==> src/rtl/data_1_2.sv <==
// Header-steered packet router: one ap_vld/ap_ack input stream, two outputs.
// Header word picks the destination and payload length; payload is forwarded.
module data_1_2 #(
    parameter int DATA_WIDTH = 32,
    parameter int LEN_BITS   = 16,
    parameter int DEST_BIT   = 31
) (
    input  logic                  ap_clk,
    input  logic                  ap_rst,
    input  logic                  ap_start,
    output logic                  ap_done,
    output logic                  ap_idle,
    output logic                  ap_ready,
    input  logic [DATA_WIDTH-1:0] Input_1_V_V,
    input  logic                  Input_1_V_V_ap_vld,
    output logic                  Input_1_V_V_ap_ack,
    output logic [DATA_WIDTH-1:0] Output_1_V_V,
    output logic                  Output_1_V_V_ap_vld,
    input  logic                  Output_1_V_V_ap_ack,
    output logic [DATA_WIDTH-1:0] Output_2_V_V,
    output logic                  Output_2_V_V_ap_vld,
    input  logic                  Output_2_V_V_ap_ack
);

    localparam logic [0:0] HDR = 1'b0;
    localparam logic [0:0] PAY = 1'b1;

    logic [0:0]            state_q, state_d;
    logic                  dest_q, dest_d;
    logic [LEN_BITS-1:0]   rem_q, rem_d;
    logic                  done_q, done_d;
    logic [DATA_WIDTH-1:0] o1_data_q, o1_data_d;
    logic [DATA_WIDTH-1:0] o2_data_q, o2_data_d;
    logic                  o1_vld_q, o1_vld_d;
    logic                  o2_vld_q, o2_vld_d;
    logic                  in_ack, xfer, ld1, ld2;
    logic [LEN_BITS-1:0]   hdr_len;

    assign hdr_len = Input_1_V_V[LEN_BITS-1:0];

    // In PAY the input only stalls when the selected output cannot drain.
    always_comb begin
        in_ack = ap_start;
        if (state_q == PAY) begin
            if (dest_q) in_ack = !o2_vld_q || Output_2_V_V_ap_ack;
            else        in_ack = !o1_vld_q || Output_1_V_V_ap_ack;
        end
    end

    assign xfer = Input_1_V_V_ap_vld && in_ack;

    always_comb begin
        state_d = state_q;
        dest_d  = dest_q;
        rem_d   = rem_q;
        done_d  = 1'b0;
        ld1     = 1'b0;
        ld2     = 1'b0;
        case (state_q)
            HDR: begin
                if (xfer) begin
                    dest_d = Input_1_V_V[DEST_BIT];
                    rem_d  = hdr_len;
                    if (hdr_len == '0) done_d  = 1'b1;
                    else               state_d = PAY;
                end
            end
            PAY: begin
                if (xfer) begin
                    ld1   = !dest_q;
                    ld2   = dest_q;
                    rem_d = rem_q - LEN_BITS'(1);
                    if (rem_q == LEN_BITS'(1)) begin
                        done_d  = 1'b1;
                        state_d = HDR;
                    end
                end
            end
            default: state_d = HDR;
        endcase
    end

    always_comb begin
        o1_vld_d  = ld1 || (o1_vld_q && !Output_1_V_V_ap_ack);
        o2_vld_d  = ld2 || (o2_vld_q && !Output_2_V_V_ap_ack);
        o1_data_d = ld1 ? Input_1_V_V : o1_data_q;
        o2_data_d = ld2 ? Input_1_V_V : o2_data_q;
    end

    always_ff @(posedge ap_clk or posedge ap_rst) begin
        if (ap_rst) begin
            state_q   <= HDR;
            dest_q    <= 1'b0;
            rem_q     <= '0;
            done_q    <= 1'b0;
            o1_vld_q  <= 1'b0;
            o2_vld_q  <= 1'b0;
            o1_data_q <= '0;
            o2_data_q <= '0;
        end else begin
            state_q   <= state_d;
            dest_q    <= dest_d;
            rem_q     <= rem_d;
            done_q    <= done_d;
            o1_vld_q  <= o1_vld_d;
            o2_vld_q  <= o2_vld_d;
            o1_data_q <= o1_data_d;
            o2_data_q <= o2_data_d;
        end
    end

    assign Input_1_V_V_ap_ack  = in_ack;
    assign Output_1_V_V        = o1_data_q;
    assign Output_1_V_V_ap_vld = o1_vld_q;
    assign Output_2_V_V        = o2_data_q;
    assign Output_2_V_V_ap_vld = o2_vld_q;
    assign ap_done             = done_q;
    assign ap_ready            = done_q;
    assign ap_idle             = (state_q == HDR) && !o1_vld_q && !o2_vld_q;

endmodule

==> config.mk <==
export PLATFORM = ihp-sg13g2
export DESIGN_NAME = data_1_2
export DESIGN_NICKNAME = d
export VERILOG_FILES = /design/src/rtl/data_1_2.sv
export SDC_FILE = /design/constraint.sdc
export NUM_CORES = 1
export LEC_CHECK = 0
export BUFFER_PORTS_ARGS = -buffer_cell sg13g2_buf_2
export CAP_MARGIN = 20
export CORE_MARGIN = 20
export CORE_UTILIZATION = 53
export DETAILED_ROUTE_END_ITERATION = 16
export PLACE_DENSITY_LB_ADDON = 0.25
export SLEW_MARGIN = 20
export SYNTH_ARGS = -nofsm -noshare
export SYNTH_HDL_FRONTEND = slang
export SYNTH_SLANG_ARGS = --single-unit
==> constraint.sdc <==
create_clock -name ap_clk -period 2.5 [get_ports ap_clk]
set_input_delay 0.5 -clock ap_clk [delete_from_list [all_inputs] [get_ports ap_clk]]
set_output_delay 0.5 -clock ap_clk [all_outputs]
set_load 0.01 [all_outputs]
# [Yosys cells after proc, flatten, opt, wreduce, memory -nomap -nowiden]
# Index checks and enable logic that the tools add are counted.
[totals] output_inout_bits=70 input_bits=38 word_cells=49 ff_bits=85
[classes] reduce_logical=17 muxes=19 n_addsub=1 n_eq_ne=3 n_bitwise=1
[ops] operator="$mux W16" n=2
[ops] operator="$pmux W16 S2" n=1
[ops] operator="$eq A16 B1 Y1 const B" n=1
[ops] operator="$logic_not A16 Y1" n=1
[ops] operator="$sub A16 B1 Y16 const B" n=1
[ops] operator="$mux W1" n=14
[ops] operator="$logic_and A1 B1 Y1" n=5
[ops] operator="$logic_not A1 Y1" n=5
[ops] operator="$logic_or A1 B1 Y1" n=4
[ops] operator="$pmux W1 S2" n=2
[ops] operator="$reduce_and A2 Y1" n=2
[ops] operator="$ne A2 B1 Y1 const B" n=1
[ops] operator="$ne A2 B2 Y1 const B" n=1
[ops] operator="$not A1 Y1" n=1

# [Longest topological paths before layout]
# Gate-level depths: netlist (run 1).
[logic_depth] word_depth=8 mapped_depth=7 mapped_depth_nobuf=5

# [Worst setup path after synthesis (run 1)]
# Ideal clock, no wire load.
[synth_path] path_kind="input -> register" from="input Input_1_V_V_ap_vld" to="register o1_data_q[10] (netlist: Output_1_V_V[10])" arrival_time_ps=1218 path_buffers=1 setup_time_ps=122 stages=4 t_required_ps=2378 setup_slack_ps=1160 path_cell_list="inv_1 -> nor4_2 -> buf_8 -> mux2_1"
[synth_between] elab_chain_cells=3
[synth_lines] element="from (decl)" line="15" rtl="input logic Input_1_V_V_ap_vld,"
[synth_lines] element="$logic_and A1 B1 Y1" line="50" rtl="assign xfer = Input_1_V_V_ap_vld && in_ack;"
[synth_lines] element="$mux W1" line="69" rtl="if (xfer) begin"
[synth_lines] element="$mux W1" line="59" rtl="case (state_q)"
[synth_lines] element="to (signal assigned)" line="107" rtl="o1_data_q <= o1_data_d;"
[synth_lines] element="to (decl)" line="32" rtl="logic [DATA_WIDTH-1:0] o1_data_q, o1_data_d;"
# No other way between the ends.
# A chain may end at the register's enable or synchronous reset.

# [Worst setup path in the final report (run 1)]
[layout_path] from="register state_q" to="output ap_idle"
[layout_between] elab_chain_cells=3
[layout_lines] element="from (decl)" line="28" rtl="logic [0:0] state_q, state_d;"
[layout_lines] element="from (signal assigned)" line="101" rtl="state_q <= state_d;"
[layout_lines] element="$not A1 Y1 (no source line)"
[layout_lines] element="$logic_and A1 B1 Y1 (2 in series)" line="119" rtl="assign ap_idle = (state_q == HDR) && !o1_vld_q && !o2_vld_q;"
[layout_lines] element="to (decl)" line="12" rtl="output logic ap_idle,"
# No other way between the ends.

==> impl.org, run 1 <==
** Status
- The run finished, with violations left.
- Violations in the final reports :: max-fanout violations

** STA
- The hold violation total from the final report came to 0.
- Measured against its own limit, the worst slew margin works out to 81.8%.
- The worst path in the final design needs a cycle of 1.62 ns, including I/O delays and setup.
- Timing would allow up to 616 MHz.
- The number of slew-limit violations in the final report came to 0.
- Final count of negative-setup-slack endpoints :: 0
- The number of max-fanout violations in the final report is 1.
- Share of the cycle needed by the critical path after routing :: 65.0%
- TNS Setup :: 0 ns
- Setup repair after global routing missed its margin :: no
- Between clock sinks in the finished design, the worst skew comes to 0.00291 ns.
- For the pin with the worst max-slew slack, the measured transition is 0.457 ns.

** Logic synthesis
- Count of mapped cells out of synthesis :: 299
- Number of warnings issued by yosys :: 1
- Average size of a mapped cell :: 22.7 um2
- Post-synthesis sequential area ratio :: 61.3%
- Commonest cells in the synthesized netlist :: dfrbpq_1, mux2_1, o21ai_1, a21oi_1, nand2_1
- Most used standard cell by instance count after synthesis :: dfrbpq_1
- Number of nets in the synthesized netlist :: 337
- Netlist area before placement :: 6790 um2
- Yosys attributes the largest share of cell area to dfrbpq_1, mux2_1, o21ai_1.
- The share of synthesized area in the top cell type comes to 61.3%.
- After synthesis, the netlist uses 28 different library cells.
- For this run, the leading register cell type out of synthesis is dfrbpq_1.
- Area leader, netlist :: dfrbpq_1
- Register bit count reported by yosys :: 85

** Drt
- For this block, the via count after detailed routing is 2785.
- Vias/cell :: 6.19
- The detail route stage leaves a number of antenna-violating nets equal to 0.
- Summed over all layers, the routed wires come to 13600 um.
- Pre-Repair DR Iteration Count :: 4
- In the routed design, unresolved DRC markers number 0.
- Routed wire per std cell :: 30.3 um
- DRC violation total after the first TritonRoute iteration :: 124

** Worst setup path
- Along the worst path, the maximum fanout reaches 8.
- Launch point of the worst path :: state_q$_DFF_PP0_
- Worst EP arrival :: 1.12 ns
- The critical path is of the reg2out type.
- Reg2reg start :: state_q$_DFF_PP0_
- STA classifies the critical path startpoint as a flop.
- The worst setup path is captured at an output pin.
- Required time reported for the critical path endpoint :: 2.00 ns

** CTS
- The longest clock path from root to sink contains 2 buffers.
- After clock tree synthesis, the setup repair step added 0 buffers.
- The H-tree generated during clock tree synthesis spans 4 levels.
- Once the clock tree was built, the resizer swapped 0 gates to a different size.
- Clock-pin slew of the registers on the worst-case setup and hold paths :: 0.03 ns
- Num CTS Buffers :: 17
- Clock network latency to the later pin of the worst-skew pair :: 0.33 ns
- CTS sink count :: 85
- Hold repair after CTS inserted 0 buffers.
- TritonCTS built the clock tree.
- Buffer type at the clock tree root :: buf_4

** Global routing
- The initial antenna violation count was 0.
- Overall track demand over capacity in global routing :: 7.95%
- Entering global routing, the biggest net connects 17 pins.
- The first global-routing pass estimated 20900 um of wire.
- Gr ovfl total :: 0
- The number of global-route vias before repair came to 2974.

** Placed design
- Once detailed placement completed, the half-perimeter wirelength came to 10800 um.
- Summing all placed instances gives a cell area of 7830 um2.
- The congestion estimate from routability-driven global placement came to 0.530.
- # port buffers :: 107

** Power
- Worst voltage drop across the vdd grid :: 11.5 mV
- The design draws 5390 uW.
- The analysis attributes to cell leakage a power of 0.311 uW.
- Dividing total power by cell area gives a power density of 651 nW/um2.

** Layout
- The number of antenna diodes in the final layout is 0.
- Area grow syn2layout :: 22.1%
- Final Cell Area :: 8280 um2
- Once layout is complete, the utilization of the core stands at 67.0%.
- At the end of the flow, the number of nets in the layout was 479.
- In the final layout, the share of cells above drive strength 1 is 29.6%.

** Die
- Total number of tap cells :: 0
- Pin placement for this block handled 108 I/O pins.
- The die covers 23500 um2.
- From left edge to right edge, the die measures 153 um.
- The core region is 12400 um2.
- Placement Rows :: 29
- Initial core utilization :: 54.9%
- Measured along the y axis, the die boundary spans 153 um.

** Min path
- The path class of the tightest hold or removal check is reg2reg.
- The worst hold path begins at Output_1_V_V[20]$_DFFE_PP0P_.

** Flow run
- Max-cap viol count :: 0
worst max-delay path: stages (launching register included):
cell	delay, ns
dfrbpq_1	0.23
buf_1	0.19
buf_1	0.19
nor3_1	0.08
buf_2	0.10
routing by layer:
layer	global-route usage (%)	routed length, um	vias to the layer above
Metal2	21.3	7640	1286
Metal3	11.7	5730	64
Metal5	0	0	-
Metal4	0	262	0
Metal1	-	-	1435
registers in the layout (all words and copies together) (netlist names):
register	flops
Output_1_V_V	32
Output_1_V_V_ap_vld	1
Output_2_V_V	32
Output_2_V_V_ap_vld	1
ap_done	1
dest_q	1
rem_q	16
state_q	1
through the flow:
step	hold WS, ns	std cells	worst slack (ns)
final	0.315	450	0.875
after CTS	0.315	450	0.857
after detailed placement	0.305	422	0.771
after floorplan	0.281	299	0.321
after global routing	0.325	450	0.769
after global placement	0.301	422	0.865
where the power goes:
group / total (uW) / internal [uW] / switching, uW
registers: 3040 / 2760 / 283
clock network: 841 / 495 / 345
logic: 1510 / 813 / 701
total: 5390 / 4060 / 1330
layout by cell type (no fill, tap or decap), types with 4 or more instances in the layout:
cell type	n
buf_2	109
dfrbpq_1	85
mux2_1	66
buf_1	29
inv_1	21
o21ai_1	21
buf_8	16
a21oi_1	14
nand2_1	12
nor2_1	9
nand3_1	8
a22oi_1	8
nor4_1	6
nand4_1	6
nand2b_1	5
a21o_1	5
or2_1	5
nor3_1	4
cells by family (layout without fill, tap and decap cells):
kind of cell,after synthesis,count (layout),synth area share (%)
compound gates,50,50,7.32
mux,66,66,17.6
simple gates,71,71,10.3
buf+inv,27,178,3.39
flops,85,85,61.3
path summary, 6_finish.rpt:
kind                                                end  slack (ns)  cells past startpoint
setup / recovery                                ap_idle        0.88                      4
hold / removal             Output_1_V_V[20]$_DFFE_PP0P_        0.32                      1
setup reg to reg                   rem_q[4]$_DFFE_PP0P_        1.05                      7
hold reg to reg            Output_1_V_V[20]$_DFFE_PP0P_        0.32                      1
max in group asynchronous  Output_1_V_V[22]$_DFFE_PP0P_        1.44                      4
min in group asynchronous            dest_q$_DFFE_PP0P_        0.50                      2
area by class of cell:
class	instances	area (um2)
clock buffers	17	392
clock inverters	11	59.9
fillers	588	4080
inverters	11	61.7
multi-input cells	187	2390
flip-flops and latches	85	4160
repair buffers	139	1210
Power figures use the tool's default switching activity.
==> run 2: changes to the inputs <==
--- a/config.mk
+++ b/config.mk
@@ -8,7 +8,7 @@
 export BUFFER_PORTS_ARGS = -buffer_cell sg13g2_buf_2
 export CAP_MARGIN = 20
 export CORE_MARGIN = 20
-export CORE_UTILIZATION = 53
+export CORE_UTILIZATION = 48
 export DETAILED_ROUTE_END_ITERATION = 16
 export PLACE_DENSITY_LB_ADDON = 0.25
 export SLEW_MARGIN = 20
==> constraint.sdc (replaced) <==
create_clock -name ap_clk -period 1.33 [get_ports ap_clk]
set_input_delay 0.266 -clock ap_clk [delete_from_list [all_inputs] [get_ports ap_clk]]
set_output_delay 0.266 -clock ap_clk [all_outputs]
set_load 0.01 [all_outputs]
==> impl.org, run 2 (synthesis results as in run 1) <==
** Die
- Total number of tap cells :: 0 (unchanged)
- The initial standard-cell utilization of the core is 50.5% (was 54.9%).
- Core Region :: 13400 um2 (was 12400 um2)
- The number of top-level pins was 108 (unchanged).
- The horizontal die dimension was 159 um (was 153 um).
- The die area is 25300 um2 (was 23500 um2).
- The cell row count is 30 (was 29).
- Die Span Y :: 159 um (was 153 um)

** Worst setup path
- Critical Path Source Type :: flop (unchanged)
- The arrival time at the worst endpoint came to 0.98 ns (was 1.12 ns).
- The biggest fanout along the worst timing path came to 3 (was 8).
- The worst reg-to-reg path cell count is 5 (was 7).
- The worst path required time was 1.06 ns (was 2.00 ns).
- CP Cell Sequence: nor2b_2 > or3_1 > nand2_1 > buf_2 (was buf_1 > buf_1 > nor3_1 > buf_2).
- The logic depth of the worst path, buffers included was 4 (unchanged).
- The sort of element at the end of the critical path is an output pin (unchanged).
- The peak per-stage delay on the critical path is 0.21 ns (was 0.23 ns).
- Top cell family by delay on the critical path :: simple AND/OR/NAND/NOR gates (was buffers and inverters)
- Buffers plus inverters on the worst setup path :: 1 (was 3)
- The kind of critical path was reg2out (unchanged).
- Cell with the largest stage delay on the worst path :: dfrbpq_1 (unchanged)

** CTS
- Clock network latency to the later pin of the worst-skew pair :: 0.33 ns (about the same)
- Buffer type at the clock tree root :: buf_4 (unchanged)
- The CTS tree is done (unchanged).
- Num CTS Buffers :: 17 (unchanged)
- The maximum clock path buffer count came to 2 (unchanged).
- Cts hold-fix bufs :: 0 (unchanged)
- The clock transition at the registers of the reported paths was 0.04 ns (was 0.03 ns).
- The number of sinks driven by the clock tree was 85 (unchanged).
- H-tree depth :: 4 (unchanged)

** Status
- Status :: finished with violations (unchanged)
- Violations in the final reports :: max-fanout violations (unchanged)

** STA
- Largest clock skew in the final design :: 0.00305 ns (was 0.00291 ns)
- Max-slew headroom :: 88.7% (was 81.8%)
- Final critical path time including I/O delays and setup :: 1.25 ns
- Worst hold-check slack :: 0.134 ns (was 0.315 ns)
- The worst path setup slack after routing is 0.0805 ns (was 0.875 ns).
- The number of slew-limit violations in the final report is 0 (unchanged).
- Setup repair after global routing missed its margin :: no (unchanged)
- Number of max-fanout violations in the final report :: 1 (unchanged)
- The worst path uses 93.9% of the clock period.
- The final number of setup-violating endpoints is 0 (unchanged).
- Max frequency :: 800 MHz
- TNS Setup :: 0 ns (unchanged)
- The transition time of the tightest slew-check pin was 0.284 ns (was 0.457 ns).
- The hold violation total from the final report was 0 (unchanged).

** Drt
- The first-pass iteration count of the detailed router was 4 (unchanged).
- The average wire per standard cell was 29.9 um (was 30.3 um).
- The total detailed-routing wirelength was 13700 um (was 13600 um).
- DRC violation total after the first TritonRoute iteration :: 108 (was 124)
- Vias/cell :: 6.22 (was 6.19)
- The residual DRC count is 0 (unchanged).
- Antenna violation net count after detailed routing :: 0 (unchanged)
- Total via count after detailed routing :: 2850 (was 2785)

** Layout
- Layout net count :: 487 (was 479)
- Commonest cells after routing, fill and taps aside :: buf_2, dfrbpq_1, mux2_1 (unchanged)
- N_diodes :: 0 (unchanged)
- Area grow syn2layout :: 23.5% (was 22.1%)
- Layout Utilization :: 62.4% (was 67.0%)
- Fraction of layout instances using a drive strength above 1 :: 32.5% (was 29.6%)
- Most frequent standard cell in the layout excluding fill and tap cells :: buf_2 (unchanged)

** Global routing
- The overall routing resource usage came to 7.42% (was 7.95%).
- The initial antenna violation count was 0 (unchanged).
- The first-pass GRT wire length is 21400 um (was 20900 um).
- Gr ovfl total :: 0 (unchanged)
- Vias in the first global route :: 3059 (was 2974)
- Maximum number of pins on one net before global-route repair :: 17 (unchanged)

** Placed design
- The total half-perimeter wirelength after legalization and detailed placement came to 10800 um (about the same).
- The number of port buffers came to 107 (unchanged).
- Pre-CTS worst setup slack :: 0.0916 ns (was 0.771 ns)
- The final weighted congestion in routability-driven placement came to 0.557 (was 0.530).

** Min path
- The count of cells along the worst hold path is 2 (was 1).
- The path category of the worst min-delay check was in2reg (was reg2reg).

** Power
- Static Leakage :: 0.373 uW (was 0.311 uW)
- PnR Total Power :: 10200 uW (was 5390 uW)
- The peak supply drop is 10.1 mV (was 11.5 mV).
- The power density normalized to cell area was 1220 nW/um2 (was 651 nW/um2).

** Flow run
- The max capacitance violation total is 0 (unchanged).
[run 2: changes by cell type in the layout (fill, tap and decap cells not counted)]
| cell | delta |
|---|---|
| nor2b_1 | -1 |
| buf_4 | +2 |
| inv_1 | -1 |
| nor2b_2 | +1 |
| buf_1 | -5 |
| dfrbpq_2 | +1 |
| dfrbpq_1 | -1 |
| buf_2 | +11 |
| inv_2 | +1 |
[run 2: final cells by class]
cell class / count / area [um2]
fill: 674 / 5060
sequential: 85 / 4170
multi-input combinational: 187 / 2400
timing repair buffer: 147 / 1310
clock buffer: 17 / 392
inverter: 11 / 63.5
clock inverter: 11 / 59.9
[run 2: report_power, final]
group	switching, uW	internal (uW)	total (uW)
clock	653	931	1580
combinational	1330	1570	2910
sequential	523	5190	5710
[run 2: path summary, 6_finish.rpt]
| path | startpoint | end | slack, ns |
|---|---|---|---|
| setup / recovery | Output_1_V_V_ap_vld$_DFF_PP0_ | Input_1_V_V_ap_ack | 0.08 |
| hold / removal | Input_1_V_V[23] | Output_1_V_V[23]$_DFFE_PP0P_ | 0.13 |
| setup reg to reg | rem_q[5]$_DFFE_PP0P_ | rem_q[14]$_DFFE_PP0P_ | 0.11 |
| hold reg to reg | Output_2_V_V[8]$_DFFE_PP0P_ | Output_2_V_V[8]$_DFFE_PP0P_ | 0.32 |
| max in group asynchronous | ap_rst | Output_1_V_V[19]$_DFFE_PP0P_ | 0.72 |
| min in group asynchronous | ap_rst | Output_1_V_V_ap_vld$_DFF_PP0_ | 0.30 |
[run 2: repair_timing]
action                                  in CTS  in global routing
resized for setup                            0                  2
setup buffers                                0                  0
endpoints found under the setup margin       0                  1
[run 2: per-layer routing]
layer | global-route usage (%) | wire length (um) | vias to the layer above | part of all wire [%]
Metal4 | 0 | 163 | 0 | 1.2
Metal1 | - | - | 1457 | -
Metal2 | 18.4 | 7300 | 1345 | 53
Metal5 | 0 | 0 | - | 0
Metal3 | 12.0 | 6220 | 48 | 45
[run 2: worst register-to-register path, delay by kind of cell, from the launching register on]
family | cells | stage delay (ns)
compound gates | 2 | 0.27
flops | 1 | 0.21
simple gates | 3 | 0.64
[run 2: stage by stage]
step                std cells  instance area, um2
floorplan                 299                6790
global placement          430                7930
detailed placement        430                7930
CTS                       458                8380
global route              458                8380
finish                    458                8380
==> run 3: changes to the inputs <==
--- a/config.mk
+++ b/config.mk
@@ -5,11 +5,12 @@
 export SDC_FILE = /design/constraint.sdc
 export NUM_CORES = 1
 export LEC_CHECK = 0
-export BUFFER_PORTS_ARGS = -buffer_cell sg13g2_buf_2
+export BUFFER_PORTS_ARGS = -buffer_cell sg13g2_buf_4
 export CAP_MARGIN = 20
 export CORE_MARGIN = 20
 export CORE_UTILIZATION = 48
 export DETAILED_ROUTE_END_ITERATION = 16
+export HOLD_SLACK_MARGIN = 0.15
 export PLACE_DENSITY_LB_ADDON = 0.25
 export SLEW_MARGIN = 20
 export SYNTH_ARGS = -nofsm -noshare
==> constraint.sdc (replaced) <==
create_clock -name ap_clk -period 1.33 [get_ports ap_clk]
set_input_delay 0 -clock ap_clk [delete_from_list [all_inputs] [get_ports ap_clk]]
set_output_delay 0 -clock ap_clk [all_outputs]
set_load 0.01 [all_outputs]
==> impl.org, run 3 (synthesis results as in run 1) <==
** Global routing
- Antenna violations before repair :: 0 (unchanged)
- Wire length of the first global-routing pass :: 22700 um (was 21400 um)
- Gr ovfl total :: 0 (unchanged)
- The maximum number of pins on one net before global-route repair came to 17 (unchanged).
- The overall routing resource usage came to 7.93% (was 7.42%).
- Vias in the first global route :: 3229 (was 3059)

** Worst setup path
- R2r setup slk :: 0.13 ns (was 0.11 ns)
- Top cell family by delay on the critical path :: simple AND/OR/NAND/NOR gates (unchanged)
- The number of buffer and inverter instances along the worst setup path was 0 (was 1).
- The arrival time at the worst endpoint came to 1.41 ns (was 0.98 ns).
- The endpoint of the most critical register-to-register path is rem_q[14]$_DFFE_PP0P_ (unchanged).
- CP Cell Sequence: or4_1 > nor4_2 > nand4_1 > a21o_1 > a21o_1 (was nor2b_2 > or3_1 > nand2_1 > buf_2).
- The peak per-stage delay on the critical path is 0.24 ns (was 0.21 ns).
- The startpoint type of the worst setup path is a flop (unchanged).
- Crit-path max FO :: 5 (was 3)
- The kind of critical path is reg2reg (was reg2out).
- The worst path required time came to 1.55 ns (was 1.06 ns).
- Critical Path Most Common Cell :: a21o_1
- Cell depth of the worst setup path :: 5 (was 4)
- The worst reg-to-reg path cell count came to 5 (unchanged).
- Worst Setup End Kind :: flop (was output pin)
- The cell type of the slowest stage on the worst timing path is or4_1 (was dfrbpq_1).
- Reg2reg start :: rem_q[5]$_DFFE_PP0P_ (unchanged)

** Min path
- The capture endpoint of the worst hold path is Output_2_V_V[26]$_DFFE_PP0P_ (was Output_1_V_V[23]$_DFFE_PP0P_).
- Path class of the lowest-slack min-delay path :: in2reg (unchanged)
- Source of the worst hold timing path :: Input_1_V_V[26] (was Input_1_V_V[23])
- Worst hold stages :: 3 (was 2)

** Drt
- Pre-Repair DR Iteration Count :: 4 (unchanged)
- Antenna violation net count after detailed routing :: 0 (unchanged)
- The residual DRC count came to 0 (unchanged).
- The total detailed-routing wirelength is 14400 um (was 13700 um).
- The routed length on Metal3 was 6260 um (was 6220 um).
- DRC violation total after the first TritonRoute iteration :: 142 (was 108)
- Routed wire per std cell :: 29.1 um (was 29.9 um)
- The routed wire length on Metal4 was 249 um (was 163 um).
- The total via count in the routed design came to 2968 (was 2850).
- DRT Metal2 WL :: 7890 um (was 7300 um)
- Vias/cell :: 5.98 (was 6.22)

** Placed design
- Post-detailed-placement half-perimeter wirelength :: 10900 um (was 10800 um)
- The final weighted congestion in routability-driven placement was 0.558 (was 0.557).
- The minimum setup slack after placement was 0.143 ns (was 0.0916 ns).
- The number of port buffers came to 107 (unchanged).

** STA
- The setup TNS was 0 ns (unchanged).
- The final critical-path required period came to 1.20 ns (was 1.25 ns).
- The transition time of the tightest slew-check pin was 0.294 ns (was 0.284 ns).
- The number of max-fanout violations in the final report came to 1 (unchanged).
- Final max-slew violation count :: 0 (unchanged)
- The final number of setup-violating endpoints is 0 (unchanged).
- Max frequency :: 835 MHz (was 800 MHz)
- Hold violation total from the final report :: 0 (unchanged)
- Worst path setup slack after routing :: 0.133 ns (was 0.0805 ns)
- Share of the cycle needed by the critical path after routing :: 90.0% (was 93.9%)
- Setup repair after global routing missed its margin: no (unchanged).
- The worst clock skew was 0.00355 ns (was 0.00305 ns).
- The headroom to the max-slew limit was 88.3% (was 88.7%).

** CTS
- The buffer count from post-CTS setup fixing was 0 (unchanged).
- Num CTS Buffers :: 17 (unchanged)
- Clock-pin slew of the registers on the worst-case setup and hold paths :: 0.04 ns (about the same)
- Buffer type at the clock tree root :: buf_4 (unchanged)
- CTS sink count :: 85 (unchanged)
- Clock network latency to the later pin of the worst-skew pair :: 0.33 ns (about the same)
- H-tree depth :: 4 (unchanged)
- TritonCTS clock tree :: done (unchanged)
- Maximum count of clock buffers along a single path :: 2 (unchanged)

** Power
- The total power was 10800 uW (was 10200 uW).
- The power density normalized to cell area came to 1130 nW/um2 (was 1220 nW/um2).
- Worst voltage drop across the vdd grid :: 17.7 mV (was 10.1 mV)
- Static Leakage :: 0.329 uW (was 0.373 uW)

** Status
- Violations in the final reports :: max-fanout violations (unchanged)
- Status: finished with violations (unchanged).

** Layout
- The diode insertion count for antenna repair came to 0 (unchanged).
- Commonest cells after routing, fill and taps aside :: buf_4, dfrbpq_1, mux2_1 (was buf_2, dfrbpq_1, mux2_1)
- The layout overhead on the synthesized area came to 41.2% (was 23.5%).
- The proportion of layout cells with a drive suffix above 1 is 29.4% (was 32.5%).
- Most frequent standard cell in the layout excluding fill and tap cells :: buf_4 (was buf_2)
- Layout net count :: 525 (was 487)

** Die
- Die Span Y :: 159 um (unchanged)
- Total number of tap cells :: 0 (unchanged)
- The cell row count came to 30 (unchanged).
- Core Region :: 13400 um2 (unchanged)
- The die area was 25300 um2 (unchanged).
- The initial standard-cell utilization of the core was 50.5% (unchanged).
- The horizontal die dimension was 159 um (unchanged).
- I/O Pins :: 108 (unchanged)

** Flow run
- Max-cap viol count :: 0 (unchanged)
## run 3: changes by cell type in the layout (fill, tap and decap cells not counted), sizes merged
cell	previous run	this run
dlygate4sd3	0	39
buf	164	163
## run 3: worst min-delay path: stages
cell           delay, ns
dlygate4sd3_1       0.36
buf_4               0.08
mux2_1              0.10
## run 3: cell type report
type	count	area, um2
Timing Repair Buffer	185	2510
Sequential cell	85	4160
Fill cell	583	3860
Clock inverter	11	59.9
Inverter	11	63.5
Multi-Input combinational cell	187	2400
Clock buffer	17	392
## run 3: worst max-delay path by stage
stage / to / slack, ns / start
global route: Output_1_V_V[22]$_DFFE_PP0P_ / 0.04 / state_q$_DFF_PP0_
CTS: Output_2_V_V[16]$_DFFE_PP0P_ / 0.08 / Output_2_V_V_ap_vld$_DFF_PP0_
global placement: Output_1_V_V[1]$_DFFE_PP0P_ / 0.18 / state_q$_DFF_PP0_
detailed placement: Output_1_V_V[4]$_DFFE_PP0P_ / 0.14 / state_q$_DFF_PP0_
finish: rem_q[14]$_DFFE_PP0P_ / 0.13 / rem_q[5]$_DFFE_PP0P_
floorplan: rem_q[14]$_DFFE_PP0P_ / 0.25 / rem_q[5]$_DFFE_PP0P_
## run 3: report_power, final
group	total (uW)	internal, uW	switching (uW)
registers	5760	5180	573
clock network	1590	931	660
logic	3450	2090	1370
## run 3: routing by layer
layer,global-route usage [%],share of wire (%),up-vias
Metal1,-,-,1532
Metal2,20.1,55,1370
Metal5,0,0.24,-
Metal3,12.5,43,58
Metal4,0,1.7,8
## run 3: per-stage QoR
step | instance area, um2 | utilization [%] | hold slack (ns) | cells
global placement | 8490 | 63.2 | 0.198 | 429
global route | 9590 | 71.3 | 0.209 | 496
finish | 9590 | 71.3 | 0.245 | 496
CTS | 9580 | 71.3 | 0.222 | 496
detailed placement | 8490 | 63.2 | 0.198 | 429
floorplan | 6790 | - | 0.114 | 299
## run 3: repair_timing
item / CTS / global route
setup endpoints to repair: 0 / 1
hold buffers: 39 / 0
hold endpoints to repair: 102 / 0
gates resized for setup: 0 / 1
